Note: the PDK is modified. The flow below ran on ASAP7 with modified .lib files, in which the cells' delays, pin capacitances and power were randomly rescaled. The results are therefore not those of the original ASAP7. The other PDK files (.lef, .gds, wire RC) are unchanged.

[config.mk]
export PLATFORM = asap7
export DESIGN_NAME = pipe_stage_skid
export DESIGN_NICKNAME = d
export VERILOG_FILES = /design/src/rtl/pipe_stage_skid.sv
export SDC_FILE = /design/constraint.sdc
export NUM_CORES = 1
export LEC_CHECK = 0
export BUFFER_PORTS_ARGS = -buffer_cell BUFx2_ASAP7_75t_R
export CELL_PAD_IN_SITES_DETAIL_PLACEMENT = 0
export CELL_PAD_IN_SITES_GLOBAL_PLACEMENT = 2
export CORE_UTILIZATION = 39
export CORNER = TC
export DETAILED_ROUTE_END_ITERATION = 8
export PLACE_DENSITY = 0.86
export SYNTH_ARGS = -nofsm -noshare
export SYNTH_HDL_FRONTEND = slang
export SYNTH_SLANG_ARGS = --single-unit
export TC_NLDM_LIB_FILES = /design/modified/asap7sc7p5t_AO_RVT_TT_nldm_211120.lib /design/modified/asap7sc7p5t_INVBUF_RVT_TT_nldm_220122.lib /design/modified/asap7sc7p5t_OA_RVT_TT_nldm_211120.lib /design/modified/asap7sc7p5t_SIMPLE_RVT_TT_nldm_211120.lib /design/modified/asap7sc7p5t_SEQ_RVT_TT_nldm_220123.lib
[constraint.sdc]
# times in ps, capacitances in fF
create_clock -name clk -period 771 [get_ports clk]
set_clock_uncertainty 20 [all_clocks]
set_input_delay 231.3 -clock clk [delete_from_list [all_inputs] [get_ports clk]]
set_output_delay 231.3 -clock clk [all_outputs]
set_load 2 [all_outputs]
[src/rtl/pipe_stage_skid.sv]
// pipe_stage_skid: valid/ready inter-stage register with flush, optional 2-entry skid buffer and stall counter
module pipe_stage_skid #(
  parameter int CTRL_W   = 3,
  parameter int DATA_W   = 32,
  parameter int NUM_DATA = 3,
  parameter int REG_W    = 5,
  parameter int MODE     = 1,
  parameter int ZERO_BUB = 1,
  parameter int CNT_W    = 16
) (
  input  logic                       clk,
  input  logic                       rst,
  input  logic                       flush,
  input  logic                       in_valid,
  output logic                       in_ready,
  input  logic [CTRL_W-1:0]          in_ctrl,
  input  logic [NUM_DATA*DATA_W-1:0] in_data,
  input  logic [REG_W-1:0]           in_dst,
  output logic                       out_valid,
  input  logic                       out_ready,
  output logic [CTRL_W-1:0]          out_ctrl,
  output logic [NUM_DATA*DATA_W-1:0] out_data,
  output logic [REG_W-1:0]           out_dst,
  output logic [1:0]                 occupancy,
  output logic [CNT_W-1:0]           stall_cnt
);
  localparam int PW = CTRL_W + NUM_DATA*DATA_W + REG_W;
  logic          r_main_v, r_skid_v;
  logic [PW-1:0] r_main, r_skid;
  logic [CNT_W-1:0] r_stall;
  logic          w_acc, w_emit;
  logic [PW-1:0] w_in, w_out;
  assign w_in      = {in_ctrl, in_data, in_dst};
  // skid mode derives ready from state only, so out_ready never reaches in_ready
  assign in_ready  = !rst && (MODE == 1 ? !r_skid_v : (!r_main_v || out_ready));
  assign w_acc     = in_valid && in_ready;
  assign w_emit    = r_main_v && out_ready;
  assign out_valid = r_main_v;
  assign w_out     = (ZERO_BUB != 0 && !r_main_v) ? '0 : r_main;
  assign {out_ctrl, out_data, out_dst} = w_out;
  assign occupancy = {1'b0, r_main_v} + {1'b0, r_skid_v};
  assign stall_cnt = r_stall;
  always_ff @(posedge clk)
    if (rst || flush) begin
      r_main_v <= 1'b0;
      r_skid_v <= 1'b0;
      r_main   <= '0;
      r_skid   <= '0;
    end else if (!r_main_v || w_emit) begin
      r_main_v <= r_skid_v || w_acc;
      r_skid_v <= 1'b0;
      if (r_skid_v) r_main <= r_skid;
      else if (w_acc) r_main <= w_in;
    end else if (w_acc) begin
      r_skid_v <= 1'b1;
      r_skid   <= w_in;
    end
  always_ff @(posedge clk)
    if (rst) r_stall <= '0;
    else if (r_main_v && !out_ready && r_stall != '1) r_stall <= r_stall + 1'b1;
endmodule

[asap7_excerpts/config.mk]
# Excerpt of asap7/config.mk
# The design's config.mk overrides what is set with ?=.
export DONT_USE_CELLS          = *x1p*_ASAP7* *xp*_ASAP7*
export DONT_USE_CELLS          += SDF* ICG*
export IO_PLACER_H             ?= M4
export IO_PLACER_V             ?= M5
export MIN_ROUTING_LAYER       ?= M2
export MIN_CLK_ROUTING_LAYER   ?= M4
export MAX_ROUTING_LAYER       ?= M7
[asap7_excerpts/tech.lef]
# Excerpt of asap7/lef/asap7_tech_1x_201209.lef
LAYER M2
  TYPE ROUTING ;
  DIRECTION HORIZONTAL ;
  WIDTH 0.018 ;
  PITCH 0.045 0.036 ;
END M2
LAYER M3
  TYPE ROUTING ;
  DIRECTION VERTICAL ;
  PITCH 0.036 ;
  WIDTH 0.018 ;
END M3
LAYER M4
  TYPE ROUTING ;
  DIRECTION HORIZONTAL ;
  PITCH 0.048 ;
  WIDTH 0.024 ;
END M4
LAYER M5
  TYPE ROUTING ;
  DIRECTION VERTICAL ;
  PITCH 0.048 ;
  WIDTH 0.024 ;
END M5
LAYER M6
  TYPE ROUTING ;
  DIRECTION HORIZONTAL ;
  PITCH 0.064 ;
  WIDTH 0.032 ;
END M6
LAYER M7
  TYPE ROUTING ;
  DIRECTION VERTICAL ;
  PITCH 0.064 ;
  WIDTH 0.032 ;
  TYPE ROUTING ;
  DIRECTION VERTICAL ;
END M7
# Excerpt of asap7/lef/asap7sc7p5t_28_R_1x_220121a.lef
SITE asap7sc7p5t
  CLASS CORE ;
  SIZE 0.054 BY 0.270 ;
END asap7sc7p5t
[asap7_excerpts/setRC.tcl]
# Excerpt of asap7/setRC.tcl
# kohm/um and fF/um, for estimates until the routed wires are extracted.
set_layer_rc -layer M2 -resistance 4.62311E-02 -capacitance 1.84542E-01
set_layer_rc -layer M3 -resistance 3.63251E-02 -capacitance 1.53955E-01
set_layer_rc -layer M4 -resistance 2.03083E-02 -capacitance 1.89434E-01
set_layer_rc -layer M5 -resistance 1.93005E-02 -capacitance 1.71593E-01
set_layer_rc -layer M6 -resistance 1.18619E-02 -capacitance 1.76146E-01
set_layer_rc -layer M7 -resistance 1.25311E-02 -capacitance 1.47030E-01
set_wire_rc -signal -resistance 3.23151E-02 -capacitance 1.73323E-01
set_wire_rc -clock -resistance 5.13971E-02 -capacitance 1.44549E-01
[asap7_excerpts/modified/cells.lib]
/* modified .lib: these are not the original PDK's values */
/* An excerpt, not the whole library; the values are the modified ones that the flow read. Cells:
   for some kinds of gate, the type with the most instances after synthesis of run 1. Some cells of
   the worst setup path after layout of run 1 are included. Delay tables are given for some arcs of
   that path, cut to the rows and columns near its slews and loads. Further tables are examples,
   with their first few index points only. Units and nominal conditions, the same in each file, are
   given once. Everything else is left out. */
/* /design/modified/asap7sc7p5t_AO_RVT_TT_nldm_211120.lib (modified) */
library (asap7sc7p5t_AO_RVT_TT_nldm_211120) {
  delay_model : table_lookup;
  capacitive_load_unit (1,ff);
  leakage_power_unit : "1pW";
  time_unit : "1ps";
  voltage_unit : "1V";
  input_threshold_pct_fall : 50;
  input_threshold_pct_rise : 50;
  nom_voltage : 0.7;
  output_threshold_pct_fall : 50;
  output_threshold_pct_rise : 50;
  slew_lower_threshold_pct_fall : 10;
  slew_lower_threshold_pct_rise : 10;
  slew_upper_threshold_pct_fall : 90;
  slew_upper_threshold_pct_rise : 90;
  lu_table_template (delay_template_7x7_x1) {
    variable_1 : input_net_transition;
    variable_2 : total_output_net_capacitance;
  }
  cell (AO21x1_ASAP7_75t_R) {
    area : 0.08748;
    leakage_power () {
      value : 60.6665;
    }
    pin (Y) {
      direction : output;
      function : "(A1 * A2) + (B)";
      timing () {
        related_pin : "A1";
        timing_sense : positive_unate;
        timing_type : combinational;
        cell_rise (delay_template_7x7_x1) {
          index_1 ("5, 10");
          index_2 ("0.72, 1.44");
          values ( \
            "22.5502, 26.9762", \
            "24.0486, 28.4725" \
          );
        }
      }
    }
    pin (A1) {
      direction : input;
      capacitance : 0.45594;
      rise_capacitance : 0.45594;
      fall_capacitance : 0.448933;
    }
    pin (A2) {
      direction : input;
      capacitance : 0.467416;
      rise_capacitance : 0.467416;
      fall_capacitance : 0.46708;
    }
    pin (B) {
      direction : input;
      capacitance : 0.468004;
      rise_capacitance : 0.462898;
      fall_capacitance : 0.468004;
    }
  }
}
/* /design/modified/asap7sc7p5t_INVBUF_RVT_TT_nldm_220122.lib (modified) */
library (asap7sc7p5t_INVBUF_RVT_TT_nldm_211120) {
  lu_table_template (delay_template_7x7_x1) {
    variable_1 : input_net_transition;
    variable_2 : total_output_net_capacitance;
  }
  power_lut_template (power_template_7x7_x1) {
    variable_1 : input_transition_time;
    variable_2 : total_output_net_capacitance;
  }
  cell (BUFx2_ASAP7_75t_R) {
    area : 0.0729;
    leakage_power () {
      value : 58.6632;
    }
    pin (Y) {
      direction : output;
      function : "A";
      timing () {
        related_pin : "A";
        timing_sense : positive_unate;
        timing_type : combinational;
        cell_fall (delay_template_7x7_x1) {
          index_1 ("20, 40, 80");
          index_2 ("1.44, 2.88, 5.76");
          values ( \
            "33.1297, 37.2785, 44.5015", \
            "42.0771, 46.456, 53.8009", \
            "54.4193, 59.1371, 66.8601" \
          );
        }
      }
      internal_power () {
        related_pin : "A";
        rise_power (power_template_7x7_x1) {
          index_1 ("5, 10, 20");
          index_2 ("1.44, 2.88");
          values ( \
            "0.156414, 0.163894", \
            "0.153133, 0.159992", \
            "0.146305, 0.150683" \
          );
        }
      }
    }
    pin (A) {
      direction : input;
      capacitance : 0.491537;
      rise_capacitance : 0.491537;
      fall_capacitance : 0.491492;
    }
  }
  cell (BUFx3_ASAP7_75t_R) {
    area : 0.08748;
    pin (Y) {
      direction : output;
      function : "A";
      timing () {
        related_pin : "A";
        timing_sense : positive_unate;
        timing_type : combinational;
        cell_rise (delay_template_7x7_x1) {
          index_1 ("40, 80");
          index_2 ("23.04, 46.08, 92.16");
          values ( \
            "77.2544, 119.506, 204.266", \
            "87.3504, 129.699, 214.527" \
          );
        }
      }
    }
    pin (A) {
      direction : input;
      capacitance : 0.579223;
      rise_capacitance : 0.579223;
      fall_capacitance : 0.579201;
    }
  }
  cell (INVx1_ASAP7_75t_R) {
    area : 0.04374;
    leakage_power () {
      value : 39.3923;
    }
    pin (Y) {
      direction : output;
      function : "!A";
      timing () {
        related_pin : "A";
        timing_sense : negative_unate;
        timing_type : combinational;
        cell_rise (delay_template_7x7_x1) {
          index_1 ("5, 10");
          index_2 ("0.72, 1.44, 2.88");
          values ( \
            "10.9133, 15.5492, 24.6093", \
            "13.745, 18.3531, 27.3544" \
          );
        }
      }
    }
    pin (A) {
      direction : input;
      capacitance : 0.626127;
      rise_capacitance : 0.626127;
      fall_capacitance : 0.625843;
    }
  }
}
/* /design/modified/asap7sc7p5t_OA_RVT_TT_nldm_211120.lib (modified) */
library (asap7sc7p5t_OA_RVT_TT_nldm_211120) {
  lu_table_template (delay_template_7x7_x1) {
    variable_1 : input_net_transition;
    variable_2 : total_output_net_capacitance;
  }
  power_lut_template (power_template_7x7_x1) {
    variable_1 : input_transition_time;
    variable_2 : total_output_net_capacitance;
  }
  cell (OA211x2_ASAP7_75t_R) {
    area : 0.11664;
    leakage_power () {
      value : 61.7939;
    }
    pin (Y) {
      direction : output;
      function : "(A1 * B * C) + (A2 * B * C)";
      timing () {
        related_pin : "A1";
        timing_sense : positive_unate;
        timing_type : combinational;
        cell_rise (delay_template_7x7_x1) {
          index_1 ("5, 10");
          index_2 ("1.44, 2.88, 5.76");
          values ( \
            "24.7467, 28.6851, 35.2605", \
            "26.0722, 30.0154, 36.5831" \
          );
        }
      }
      internal_power () {
        related_pin : "C";
        when : "(!A1 * A2 * B)";
        rise_power (power_template_7x7_x1) {
          index_1 ("5, 10");
          index_2 ("1.44, 2.88");
          values ( \
            "0.24266, 0.250631", \
            "0.240118, 0.248268" \
          );
        }
      }
    }
    pin (A1) {
      direction : input;
      capacitance : 0.419759;
      rise_capacitance : 0.415486;
      fall_capacitance : 0.419759;
    }
    pin (A2) {
      direction : input;
      capacitance : 0.444541;
      rise_capacitance : 0.44432;
      fall_capacitance : 0.444541;
    }
    pin (B) {
      direction : input;
      capacitance : 0.338678;
      rise_capacitance : 0.338678;
      fall_capacitance : 0.333292;
    }
    pin (C) {
      direction : input;
      capacitance : 0.34783;
      rise_capacitance : 0.34783;
      fall_capacitance : 0.340436;
    }
  }
}
/* /design/modified/asap7sc7p5t_SIMPLE_RVT_TT_nldm_211120.lib (modified) */
library (asap7sc7p5t_SIMPLE_RVT_TT_nldm_211120) {
  lu_table_template (delay_template_7x7_x1) {
    variable_1 : input_net_transition;
    variable_2 : total_output_net_capacitance;
  }
  cell (AND3x1_ASAP7_75t_R) {
    area : 0.08748;
    leakage_power () {
      value : 40.304;
    }
    pin (Y) {
      direction : output;
      function : "(A * B * C)";
      timing () {
        related_pin : "A";
        timing_sense : positive_unate;
        timing_type : combinational;
        cell_rise (delay_template_7x7_x1) {
          index_1 ("5, 10, 20");
          index_2 ("0.72, 1.44, 2.88");
          values ( \
            "24.3126, 28.511, 35.6912", \
            "25.7509, 30.0019, 37.0995", \
            "28.9323, 33.061, 40.2286" \
          );
        }
      }
    }
    pin (A) {
      direction : input;
      capacitance : 0.524882;
      rise_capacitance : 0.524301;
      fall_capacitance : 0.524882;
    }
    pin (B) {
      direction : input;
      capacitance : 0.492183;
      rise_capacitance : 0.492183;
      fall_capacitance : 0.48158;
    }
    pin (C) {
      direction : input;
      capacitance : 0.491538;
      rise_capacitance : 0.491538;
      fall_capacitance : 0.479957;
    }
  }
  cell (NAND2x1_ASAP7_75t_R) {
    area : 0.08748;
    leakage_power () {
      value : 42.8807;
    }
    pin (Y) {
      direction : output;
      function : "(!A) + (!B)";
      timing () {
        related_pin : "A";
        timing_sense : negative_unate;
        timing_type : combinational;
        cell_rise (delay_template_7x7_x1) {
          index_1 ("5, 10, 20");
          index_2 ("0.72, 1.44");
          values ( \
            "13.2827, 17.0769", \
            "15.4784, 19.3971", \
            "20.1609, 24.0058" \
          );
        }
      }
    }
    pin (A) {
      direction : input;
      capacitance : 1.17832;
      rise_capacitance : 1.17832;
      fall_capacitance : 1.13523;
    }
    pin (B) {
      direction : input;
      capacitance : 1.17849;
      rise_capacitance : 1.17672;
      fall_capacitance : 1.17849;
    }
  }
  cell (NOR2x1_ASAP7_75t_R) {
    area : 0.08748;
    leakage_power () {
      value : 59.9058;
    }
    pin (Y) {
      direction : output;
      function : "(!A * !B)";
      timing () {
        related_pin : "A";
        timing_sense : negative_unate;
        timing_type : combinational;
        cell_fall (delay_template_7x7_x1) {
          index_1 ("160, 320");
          index_2 ("0.72, 1.44");
          values ( \
            "51.2976, 61.7652", \
            "70.248, 84.2752" \
          );
        }
      }
    }
    pin (A) {
      direction : input;
      capacitance : 0.89121;
      rise_capacitance : 0.857731;
      fall_capacitance : 0.89121;
    }
    pin (B) {
      direction : input;
      capacitance : 0.90529;
      rise_capacitance : 0.90529;
      fall_capacitance : 0.903092;
    }
  }
  cell (OR4x1_ASAP7_75t_R) {
    area : 0.10206;
    leakage_power () {
      value : 50.6313;
    }
    pin (Y) {
      direction : output;
      function : "(A) + (B) + (C) + (D)";
      timing () {
        related_pin : "A";
        timing_sense : positive_unate;
        timing_type : combinational;
        cell_rise (delay_template_7x7_x1) {
          index_1 ("5, 10");
          index_2 ("0.72, 1.44, 2.88");
          values ( \
            "14.3063, 17.5559, 23.7283", \
            "16.1029, 19.3372, 25.5153" \
          );
        }
      }
    }
    pin (A) {
      direction : input;
      capacitance : 0.51271;
      rise_capacitance : 0.51271;
      fall_capacitance : 0.509548;
    }
    pin (B) {
      direction : input;
      capacitance : 0.474595;
      rise_capacitance : 0.465324;
      fall_capacitance : 0.474595;
    }
    pin (C) {
      direction : input;
      capacitance : 0.471088;
      rise_capacitance : 0.461845;
      fall_capacitance : 0.471088;
    }
    pin (D) {
      direction : input;
      capacitance : 0.48782;
      rise_capacitance : 0.477121;
      fall_capacitance : 0.48782;
    }
  }
  cell (XNOR2x2_ASAP7_75t_R) {
    area : 0.16038;
    leakage_power () {
      value : 85.1533;
    }
    pin (Y) {
      direction : output;
      function : "(A * B) + (!A * !B)";
      timing () {
        related_pin : "A";
        timing_sense : positive_unate;
        timing_type : combinational;
        when : "B";
        cell_rise (delay_template_7x7_x1) {
          index_1 ("5, 10, 20");
          index_2 ("1.44, 2.88");
          values ( \
            "20.3331, 23.7646", \
            "21.4052, 24.8363", \
            "23.4927, 26.9123" \
          );
        }
      }
    }
    pin (A) {
      direction : input;
      capacitance : 1.13801;
      rise_capacitance : 1.13302;
      fall_capacitance : 1.13801;
    }
    pin (B) {
      direction : input;
      capacitance : 1.10021;
      rise_capacitance : 1.10021;
      fall_capacitance : 0.977851;
    }
  }
}
/* /design/modified/asap7sc7p5t_SEQ_RVT_TT_nldm_220123.lib (modified) */
library (asap7sc7p5t_SEQ_RVT_TT_nldm_220123) {
  lu_table_template (delay_template_7x7) {
    variable_1 : input_net_transition;
    variable_2 : total_output_net_capacitance;
  }
  power_lut_template (passive_power_template_7x1) {
    variable_1 : input_transition_time;
  }
  cell (DFFHQNx1_ASAP7_75t_R) {
    area : 0.2916;
    leakage_power () {
      value : 105.679;
    }
    pin (QN) {
      direction : output;
      function : "IQN";
    }
    pin (CLK) {
      direction : input;
      capacitance : 0.555441;
      rise_capacitance : 0.555126;
      fall_capacitance : 0.555441;
      internal_power () {
        when : "(!D * !QN)";
        fall_power (passive_power_template_7x1) {
          index_1 ("5, 10, 20");
          values ( \
            "0.516453, 0.513365, 0.508055" \
          );
        }
      }
    }
    pin (D) {
      direction : input;
      capacitance : 0.653822;
      rise_capacitance : 0.653822;
      fall_capacitance : 0.650176;
    }
    ff (IQN,IQNN) {
      clocked_on : "CLK";
      next_state : "!D";
    }
  }
  cell (DFFHQNx3_ASAP7_75t_R) {
    area : 0.32076;
    pin (QN) {
      direction : output;
      function : "IQN";
      timing () {
        related_pin : "CLK";
        timing_sense : non_unate;
        timing_type : rising_edge;
        cell_rise (delay_template_7x7) {
          index_1 ("10, 20, 40");
          index_2 ("2.88, 5.76, 11.52, 23.04");
          values ( \
            "98.9369, 110.011, 127.52, 155.376", \
            "103.734, 114.831, 132.339, 160.193", \
            "111.848, 122.935, 140.443, 168.3" \
          );
        }
      }
    }
    pin (CLK) {
      direction : input;
      capacitance : 0.556057;
      rise_capacitance : 0.556057;
      fall_capacitance : 0.555741;
    }
    pin (D) {
      direction : input;
      capacitance : 0.653656;
      rise_capacitance : 0.653656;
      fall_capacitance : 0.65049;
    }
    ff (IQN,IQNN) {
      clocked_on : "CLK";
      next_state : "!D";
    }
  }
}
(results with the modified .lib)
* Word-level counts from Yosys, hierarchy flattened *
Cells that the tools add are included.

word-level totals
  register bits = 226
  word-level logic and storage cells = 28

cells by class
  reduce and logical (&&, ||, !) cells = 16
  bitwise logic cells = 1
  $add $sub $neg = 2
  multiplexer cells = 3
  eq/ne operators = 1

operators by type and width
  kind                                                             number
  104-bit two-way mux                                              3
  16-bit by 1-bit adder with 16-bit output, second input constant  1
  16-bit != test, second input constant                            1
  1-bit logical AND                                                5
  1-bit logical NOT                                                4
  2-bit AND reduction                                              2
  1-bit logical OR                                                 3
  1-bit by 1-bit adder with 2-bit output                           1
  2-bit nonzero test                                               1
  2-bit OR reduction                                               1
  1-bit inverter                                                   1

* Logic depth before layout (Yosys ltp) *
Gate-level depths: netlist of run 1.

  depth in word-level cells = 5
  gate-level depth with buffers = 10
  mapped depth without buffers = 5

* Worst setup path before layout of run 1 *
Ideal clock, no wire load.

  path kind = input port to output port
  from = in rst
  to = out in_ready
  data arrival time = 342.2 ps
  cell stages on the path = 3
  path slack = 177.5 ps
  path buffers = 1
  required time = 519.7 ps
  cells stage by stage = INVx1 -> BUFx2 -> AND2x2

between the ends
  cells in the longest elaborated chain, start to end = 2

ends and longest elaborated chain
  item               line  source
  from (decl)        12    input logic rst,
  1-bit logical NOT  35    assign in_ready = !rst && (MODE == 1 ? !r_skid_v : (!r_main_v || out_ready));
  1-bit logical AND  35
  to (decl)          15    output logic in_ready,

No other way between the ends.

* Worst setup path in the final report of run 1 *
  from = reg r_main_v (netlist: out_valid)
  to = out out_data[59]

between the ends
  cells in the longest elaborated chain, start to end = 1

ends and longest elaborated chain
  item                    line  source
  from (decl)             28    logic r_main_v, r_skid_v;
  from (signal assigned)  50    r_main_v <= r_skid_v || w_acc;
  104-bit two-way mux     39    assign w_out = (ZERO_BUB != 0 && !r_main_v) ? '0 : r_main;
  to (decl)               22    output logic [NUM_DATA*DATA_W-1:0] out_data,

No other way between the ends.

* Cells and area after synthesis of run 1, for the excerpt's cell types *
instances and area
  library cell                   number  total area (um2)
  BUFx2                          299     21.797
  DFFHQNx1                       226     65.902
  NOR2x1                         215     18.808
  NAND2x1                        212     18.546
  OA211x2                        211     24.611
  AO21x1                         108     9.448
  INVx1                          20      0.875
  BUFx3                          13      1.137
  AND3x1                         8       0.700
  OR4x1                          7       0.714
  XNOR2x2                        4       0.642
  types not in the excerpt (11)  36      3.893
  all cells                      1,359   167.072

* Cell delays on the worst setup path of the routed design of run 1 *
Loads are pin plus wire capacitance. Wire resistance can move a delay away from a plain table lookup.

launch
  path kind = flip-flop to output port
  clock arrival at the launching flip-flop = 136.4 ps

arcs
  library cell  pins     edge in and out  wire delay to the input (ps)  input transition (ps)  fanout  load (fF)  arc delay (ps)  arrival at the output (ps)
  DFFHQNx3      CLK->QN  rise->rise       0.0                           19.6                   9       8.84       123.1           259.4
  BUFx3         A->Y     rise->rise       2.8                           74.1                   34      33.42      96.2            358.5
  NOR2x1        A->Y     rise->fall       17.7                          163.9                  1       0.89       54.2            430.4
  BUFx2         A->Y     fall->fall       0.1                           56.6                   1       2.48       50.3            480.8

at the end point
  data arrival time = 481.2 ps
  required time = 519.7 ps
  path slack = 38.5 ps

(results with the modified .lib)
==> reports/results.ini, run 1 <==
[logic_synthesis]
ys_warn_count = 1
yosysUniqueCellTypes = 22
syn_inst = 1359
synth_fp_nets = 1468
ys_ff_latch = 226
syn-cell-area_sq_um = 167
syn_avg_cell_area_sq_um = 0.123
seq_area_frac_synth = 0.394

[drt]
wl_m3_um = 1440
top_layer = M5
firstDrtPassIters = 4
vias_per_cell = 7.02
wl_per_cell_um = 2.15
drcViolationCount = 0
drt-initial-drc-count = 243
wl_m4_um = 309
wl_m2_um = 1390
drt_wl_total_um = 3280
ant_nets = 0
vias = 10684

[die]
coreArea_sq_um = 423
die_h_um = 22.7
floorplan.die_area_sq_um = 515
start_util = 0.395
rows = 76
ioPinCount = 233
dieWidth_um = 22.7

[setup_path]
critPathRequiredTime_ps = 520
path_class = flip-flop to output pin
path_max_fanout = 34
start_kind = flip-flop
slowest_stage = DFFHQNx3
end_kind = output pin
worstPathArrival_ps = 481
cp_top_family = buffers and inverters
cp_slowest_stage_delay_ps = 123
crit_chain = BUFx3 -> NOR2x1 -> BUFx2
cp.buffers_inverters = 2

[global_route]
grtUsageTotal = 0.0763
grt_pass1_wl_um = 5120
grt.overflow.total = 0
grt_pass1_vias = 10116
grt_max_degree = 79

[finish]
area_growth_pct = 6.46
nets = 1459
drive_above_1_share = 0.408
final_common_cell = BUFx2
final_cell_mix = BUFx2 (232), DFFHQNx1 (224), NOR2x1 (215), NAND2x1 (212), OA211x2 (211)
nFillCells = 2097
antenna_cells = 0

[sta]
period_minus_slack_ps = 733
max_slew.worst_pin.slew_ps = 245
finalCritPeriodShare = 0.950
slew_headroom = 0.236
hold_viol = 0
rsz0062_at_grt = false
fmaxAchievable_mhz = 1370
totalNegativeSetupSlack_ps = 0
report.final.setup_viol = 0
slew_viol_final = 0

[min_path]
hp-class = flip-flop to flip-flop

[placement]
gp_congestion = 0.536
post-dp-hpwl_um = 2230
placement.io_buffers = 232

[outcome]
status = finished, final reports clean

[clock_network]
cts_max_path_buffers = 3
cts.sinks = 226
clkLatencyLatePin_ps = 138
post-cts-setup-buffers = 0
cts_resized = 0
hold_buffers = 0
cts_buffers = 35
clkTransAtPathRegs_ps = 20
root_buffer = BUFx4
htree_levels = 2
cts_tree = done

[pwr]
max-vdd-ir-drop_mv = 1.25
total_power_uw = 718
power_leakage_nw = 74.2
p_per_area_nw_per_um2 = 4040

[run]
max_cap_viol_count = 0

[worst paths after layout]
| check | start | endpoint | slack [ps] | depth (start not counted) |
|---|---|---|---|---|
| setup / recovery | out_valid | out_data[59] | 38 | 3 |
| hold / removal | stall_cnt[10] | stall_cnt[11] | 72 | 2 |
| setup reg to reg | r_skid_v | r_main[61] | 222 | 5 |
| hold reg to reg | stall_cnt[10] | stall_cnt[11] | 72 | 2 |
[cell families (layout without fill, tap and decap cells)]
| logic type | after synthesis | count (layout) | synth area share |
|---|---|---|---|
| compound gates | 329 | 329 | 0.211 |
| xor+xnor | 5 | 5 | 0.00480 |
| buf+inv | 338 | 348 | 0.147 |
| flops | 226 | 226 | 0.394 |
| simple gates | 461 | 461 | 0.243 |
[area by class of cell]
cell class	instances	area, sq um	share of cell area
clock buffers	56	8.94	0.0503
inverters	20	0.875	0.00492
multi-input cells	795	76.5	0.430
flip-flops and latches	226	66.0	0.371
well taps	152	4.43	0.0249
repair buffers	272	21.1	0.119
[per-stage QoR]
| stage | instances | cell area (sq um) | util | setup WS (ps) | hold WS [ps] |
|---|---|---|---|---|---|
| 4_1_cts | 1521 | 178 | 0.420 | 27.5 | 72.8 |
| 3_5_place_dp | 1465 | 169 | 0.399 | 131 | 75.0 |
| 6_report | 1521 | 178 | 0.420 | 38.5 | 72.2 |
| 2_1_floorplan | 1359 | 167 | - | 178 | 70.1 |
| 5_1_grt | 1521 | 178 | 0.420 | 6.68 | 78.5 |
| 3_3_place_gp | 1465 | 169 | 0.399 | 137 | 73.7 |
[power breakdown]
group | total [mW] | leakage (nW) | internal [mW] | switching (mW)
combinational | 0.0550 | 46.0 | 0.0283 | 0.0266
clock | 0.339 | 5.26 | 0.199 | 0.140
sequential | 0.324 | 23.0 | 0.318 | 0.00585
total | 0.718 | 74.2 | 0.546 | 0.172
[layer usage]
layer | track usage | up-vias
M1 | - | 4312
M2 | 0.181 | 5661
M3 | 0.139 | 554
M4 | 0.0342 | 157
M5 | 0.0226 | 0
M6 | 0 | 0
M7 | 0 | -
[Yosys cell counts, drive strengths merged]
| cell type | n | share of area |
|---|---|---|
| AND2 | 5 | 0.0026 |
| AND3 | 8 | 0.0042 |
| AO21 | 108 | 0.057 |
| AOI21 | 1 | 0.00070 |
| BUF | 318 | 0.14 |
| DFFHQN | 226 | 0.39 |
| INV | 20 | 0.0052 |
| NAND2 | 213 | 0.11 |
| NOR2 | 215 | 0.11 |
| OA21 | 2 | 0.0012 |
| OA211 | 211 | 0.15 |
| OAI21 | 7 | 0.0049 |
| OR2 | 5 | 0.0026 |
| OR3 | 6 | 0.0031 |
| OR4 | 7 | 0.0043 |
| OR5 | 2 | 0.0014 |
| XNOR2 | 4 | 0.0038 |
| XOR2 | 1 | 0.00096 |
[flip-flops by register name, summed over array words and instances (netlist names)]
name       cells
r_skid_v       1
stall_cnt     16
out_valid      1
r_skid       104
r_main       104
[worst min-delay path, cell delays in order, from the launching register on]
cell	delay, ps
DFFHQNx1	88
OAI21x1	12
AND3x1	19
Note: power is estimated with default switching activity, not from simulation.
==> inputs of run 2 (changes only) <==
--- a/config.mk
+++ b/config.mk
@@ -8,10 +8,10 @@
 export BUFFER_PORTS_ARGS = -buffer_cell BUFx2_ASAP7_75t_R
 export CELL_PAD_IN_SITES_DETAIL_PLACEMENT = 0
 export CELL_PAD_IN_SITES_GLOBAL_PLACEMENT = 2
-export CORE_UTILIZATION = 39
+export CORE_UTILIZATION = 36
 export CORNER = TC
 export DETAILED_ROUTE_END_ITERATION = 8
-export PLACE_DENSITY = 0.86
+export PLACE_DENSITY = 0.81
 export SYNTH_ARGS = -nofsm -noshare
 export SYNTH_HDL_FRONTEND = slang
 export SYNTH_SLANG_ARGS = --single-unit
==> constraint.sdc (replaced) <==
# times in ps, capacitances in fF
create_clock -name clk -period 778 [get_ports clk]
set_clock_uncertainty 20 [all_clocks]
set_input_delay 233.4 -clock clk [delete_from_list [all_inputs] [get_ports clk]]
set_output_delay 233.4 -clock clk [all_outputs]
set_load 2 [all_outputs]
(results with the modified .lib)
==> run 2 against run 1 <==
Sequential share of layout area increased by 0.40 points; die area up 7.6%; setup slack gained 25 ps; first-iteration DRC count shrank 12%; critical path depth is the same; flip-flop and latch count stayed put; global-route usage decreased by 0.83 points; via count is 0.51% lower; largest power group is now registers; cell area shrank 1.1%.
==> reports/results.ini, run 2 (synthesis results as in run 1) <==
[drt]
wl_per_cell_um = 2.17
ant_nets = 0
drcViolationCount = 0
firstDrtPassIters = 3
vias = 10630
vias_per_cell = 7.08
drt-initial-drc-count = 215
drt_wl_total_um = 3260

[setup_path]
crit_chain = BUFx3 -> NOR2x1 -> BUFx2
rr_startpoint = out_valid
end_kind = output pin
worstPathArrival_ps = 462
path_max_fanout = 19
cp_top_family = flip-flops
cp.buffers_inverters = 2
cp_slowest_stage_delay_ps = 166
rr_worst_depth = 6
start_kind = flip-flop
critPathRequiredTime_ps = 525
reg2reg_to = r_skid[85]
ff2ff_setup_slack_ps = 160
path_class = flip-flop to output pin
slowest_stage = DFFHQNx3

[clock_network]
cts_max_path_buffers = 3
htree_levels = 1
cts.sinks = 226
clkLatencyLatePin_ps = 122
cts_tree = done
cts_buffers = 16
clkTransAtPathRegs_ps = 23
root_buffer = BUFx8
hold_buffers = 0
post-cts-setup-buffers = 0
cts_resized = 0

[placement]
post-dp-hpwl_um = 2230
place_area_sq_um = 170
gp_congestion = 0.535
placement.io_buffers = 232

[sta]
period_minus_slack_ps = 715
slew_headroom = 0.268
slew_viol_final = 0
max_slew.worst_pin.slew_ps = 234
report.final.setup_viol = 0
rsz0062_at_grt = false
hold_ws_ps = 75.2
finalCritPeriodShare = 0.919
fmaxAchievable_mhz = 1400
hold_viol = 0
totalNegativeSetupSlack_ps = 0

[outcome]
status = finished, final reports clean

[global_route]
grt_pass1_wl_um = 5060
grtUsageTotal = 0.0680
grt_pass1_vias = 9894
grt.overflow.total = 0
grt_max_degree = 76

[die]
rows = 79
die_h_um = 23.5
ioPinCount = 233
dieWidth_um = 23.5
coreArea_sq_um = 458
floorplan.die_area_sq_um = 554
start_util = 0.364

[min_path]
worstHoldStart = stall_cnt[11]
holdPathEnd = stall_cnt[11]
hp-class = flip-flop to flip-flop
hold_depth = 2

[finish]
final_cell_mix = BUFx2 (232), DFFHQNx1 (224), NOR2x1 (215), NAND2x1 (212), OA211x2 (211)
nets = 1443
final_common_cell = BUFx2
design_area_sq_um = 176
fin_util = 0.384
drive_above_1_share = 0.397
area_growth_pct = 5.33
antenna_cells = 0

[pwr]
p_per_area_nw_per_um2 = 3750
max-vdd-ir-drop_mv = 2.17
power_leakage_nw = 73.5
total_power_uw = 661

[run]
max_cap_viol_count = 0

run 2: changes by cell type in the layout (fill, tap and decap cells not counted), moves of 4 or more:
cell	previous run	this run
BUFx8	32	3
BUFx16f	0	14
BUFx10	7	3
BUFx3	39	32
BUFx6f	12	17
BUFx4	5	0
run 2: per-layer routing:
layer  GRT usage  vias up  wire [um]
M6             0        0          0
M4        0.0234      151        256
M2         0.163     5703       1420
M7             0        -          0
M3         0.125      505       1420
M1             -     4271          -
M5        0.0237        0        166
run 2: through the flow:
stage,setup WS (ps),cells
5_1_grt,37.4,1502
6_report,63.0,1502
3_5_place_dp,143,1473
4_1_cts,12.2,1501
2_1_floorplan,180,1359
3_3_place_gp,149,1473
run 2: where the power goes:
group	internal, mW	switching [mW]
clock network	0.148	0.136
logic	0.0290	0.0265
registers	0.315	0.00623
total	0.492	0.169
run 2: worst max-delay path by stage:
| stage | depth (start not counted) | slack [ps] | to | start |
|---|---|---|---|---|
| 2_1_floorplan | 3 | 180 | in_ready | rst |
| 3_3_place_gp | 3 | 149 | out_data[73] | out_valid |
| 3_5_place_dp | 6 | 143 | r_main[78] | rst |
| 4_1_cts | 3 | 12 | out_data[63] | out_valid |
| 5_1_grt | 3 | 37 | out_data[73] | out_valid |
| 6_report | 3 | 63 | out_data[73] | out_valid |
run 2: worst min-delay path: stages (launching register included):
cell and delay (ps):
DFFHQNx1 87, OAI21x1 11, AND3x1 20
run 2: final cells by class:
cell class / instances / area [sq um]
Inverter: 20 / 0.875
Sequential cell: 226 / 66.0
Clock inverter: 2 / 0.175
Timing Repair Buffer: 275 / 21.7
Multi-Input combinational cell: 795 / 76.5
Fill cell: 2202 / 282
Tap cell: 158 / 4.61
Clock buffer: 26 / 6.15
==> inputs of run 3 (changes only) <==
--- a/config.mk
+++ b/config.mk
@@ -5,7 +5,7 @@
 export SDC_FILE = /design/constraint.sdc
 export NUM_CORES = 1
 export LEC_CHECK = 0
-export BUFFER_PORTS_ARGS = -buffer_cell BUFx2_ASAP7_75t_R
+export BUFFER_PORTS_ARGS = -buffer_cell BUFx4_ASAP7_75t_R
 export CELL_PAD_IN_SITES_DETAIL_PLACEMENT = 0
 export CELL_PAD_IN_SITES_GLOBAL_PLACEMENT = 2
 export CORE_UTILIZATION = 36
(results with the modified .lib)
==> run 3 against run 2 <==
Final cell count decreased by 0.60%; sequential power barely moved; global-route usage is essentially flat; cell area up 3.4%; sequential share of layout area down 1.2 points; hold slack worse by 1.3 ps; flip-flop and latch count unchanged; via count decreased by 1.4%; critical endpoint is now out_data[40]; fmax decreased by 2.5%; critical path type unchanged; total power is 2.1% higher; clock-buffer cell count decreased by 6; largest power group unchanged.
==> reports/results.ini, run 3 (synthesis results as in run 1) <==
[setup_path]
rr_worst_depth = 6
crit_chain = BUFx3 -> NOR2x1 -> BUFx4
path_class = flip-flop to output pin
reg2reg_to = r_skid[61]
end_kind = output pin
cp_slowest_stage_delay_ps = 167
path_max_fanout = 22
rr_startpoint = out_valid
cp_top_family = flip-flops
critPathRequiredTime_ps = 525
slowest_stage = DFFHQNx3
cp.buffers_inverters = 2
ff2ff_setup_slack_ps = 171
worstPathArrival_ps = 480
start_kind = flip-flop

[pwr]
max-vdd-ir-drop_mv = 2.41
power_leakage_nw = 80.8
p_per_area_nw_per_um2 = 3700

[placement]
post-dp-hpwl_um = 2160
dp.cells = 1465
gp_congestion = 0.532
placement.io_buffers = 232

[die]
dieWidth_um = 23.5
coreArea_sq_um = 458
start_util = 0.364
die_h_um = 23.5
ioPinCount = 233
rows = 79
floorplan.die_area_sq_um = 554

[sta]
period_minus_slack_ps = 734
fmaxAchievable_mhz = 1360
slew_viol_final = 0
max_slew.worst_pin.slew_ps = 256
hold_viol = 0
slew_headroom = 0.200
rsz0062_at_grt = false
finalCritPeriodShare = 0.943
totalNegativeSetupSlack_ps = 0
report.final.setup_viol = 0

[min_path]
holdPathEnd = stall_cnt[11]
worstHoldStart = stall_cnt[10]
hold_depth = 2
hp-class = flip-flop to flip-flop

[clock_network]
cts_tree = done
clkLatencyLatePin_ps = 123
hold_buffers = 0
cts.sinks = 226
root_buffer = BUFx8
htree_levels = 1
clkTransAtPathRegs_ps = 25
cts_max_path_buffers = 3
cts_buffers = 16
cts_resized = 0
post-cts-setup-buffers = 0

[global_route]
grt_use_m3 = 0.125
grt_pass1_wl_um = 5050
grt_most_used_layer = M2
grt.overflow.total = 0
grtUsageTotal = 0.0679
grt_pass1_vias = 9754
m4_usage = 0.0241
grt_max_degree = 125
use_m2 = 0.166

[finish]
final_common_cell = BUFx4
layout.cells.non_filler = 1493
antenna_cells = 0
area_growth_pct = 8.96
drive_above_1_share = 0.393
fin_util = 0.397
nets = 1434
final_cell_mix = BUFx4 (232), DFFHQNx1 (224), NOR2x1 (215), NAND2x1 (212), OA211x2 (211)

[outcome]
status = finished, final reports clean

[drt]
drt_wl_total_um = 3200
wl_per_cell_um = 2.14
ant_nets = 0
drcViolationCount = 0
drt-initial-drc-count = 280
vias = 10479
vias_per_cell = 7.02
firstDrtPassIters = 3

[run]
max_cap_viol_count = 0

==> run 3: cell types whose count changed in the layout (fill, tap and decap cells not counted) <==
cell / before / now
BUFx10: 3 / 2
BUFx2: 232 / 0
BUFx24: 0 / 1
BUFx3: 32 / 21
BUFx4: 0 / 232
BUFx6f: 17 / 13
INVx3: 1 / 2
INVx5: 1 / 4
INVx6: 0 / 2
==> run 3: power by group <==
| part | total [mW] | internal, mW | switching, mW |
|---|---|---|---|
| registers | 0.321 | 0.315 | 0.00616 |
| clock network | 0.294 | 0.150 | 0.144 |
| logic | 0.0594 | 0.0334 | 0.0259 |
==> run 3: worst max path at each step <==
stage                         start      endpoint  slack [ps]  depth (start not counted)
after detailed placement        rst    r_main[58]         153                          8
after global placement          rst    r_main[61]         158                          8
after global routing      out_valid  out_data[60]          19                          3
after CTS                 out_valid  out_data[40]          34                          3
after floorplan                 rst      in_ready         180                          3
final                     out_valid  out_data[40]          44                          3
==> run 3: area by class of cell <==
| type | count | area, sq um |
|---|---|---|
| fill | 2248 | 276 |
| multi-input combinational | 795 | 76.5 |
| sequential | 226 | 66.0 |
| timing repair buffer | 266 | 27.4 |
| clock buffer | 20 | 5.86 |
| tap | 158 | 4.61 |
| inverter | 20 | 0.875 |
| clock inverter | 8 | 0.787 |
==> run 3: worst reg2reg max path, stage by stage (launching register included) <==
cell and delay, ps:
DFFHQNx3 175, BUFx3 90, OR2x2 52, OR4x1 86, BUFx6f 84, NAND2x1 46
OA211x2 30
==> run 3: metal layers <==
metal	vias up	wire length [um]
M3	470	1410
M7	-	0
M1	4253	-
M6	0	0
M5	0	129
M2	5608	1410
M4	148	244
==> run 3: per-stage QoR <==
step                hold WS, ps  setup slack [ps]  instance area, sq um  power, mW
global route               78.3              18.8                   182      0.695
finish                     74.0              44.3                   182      0.674
detailed placement         75.0               153                   175      0.394
floorplan                  70.1               180                   167      0.378
global placement           74.0               158                   175      0.394
CTS                        74.9              33.8                   182      0.681
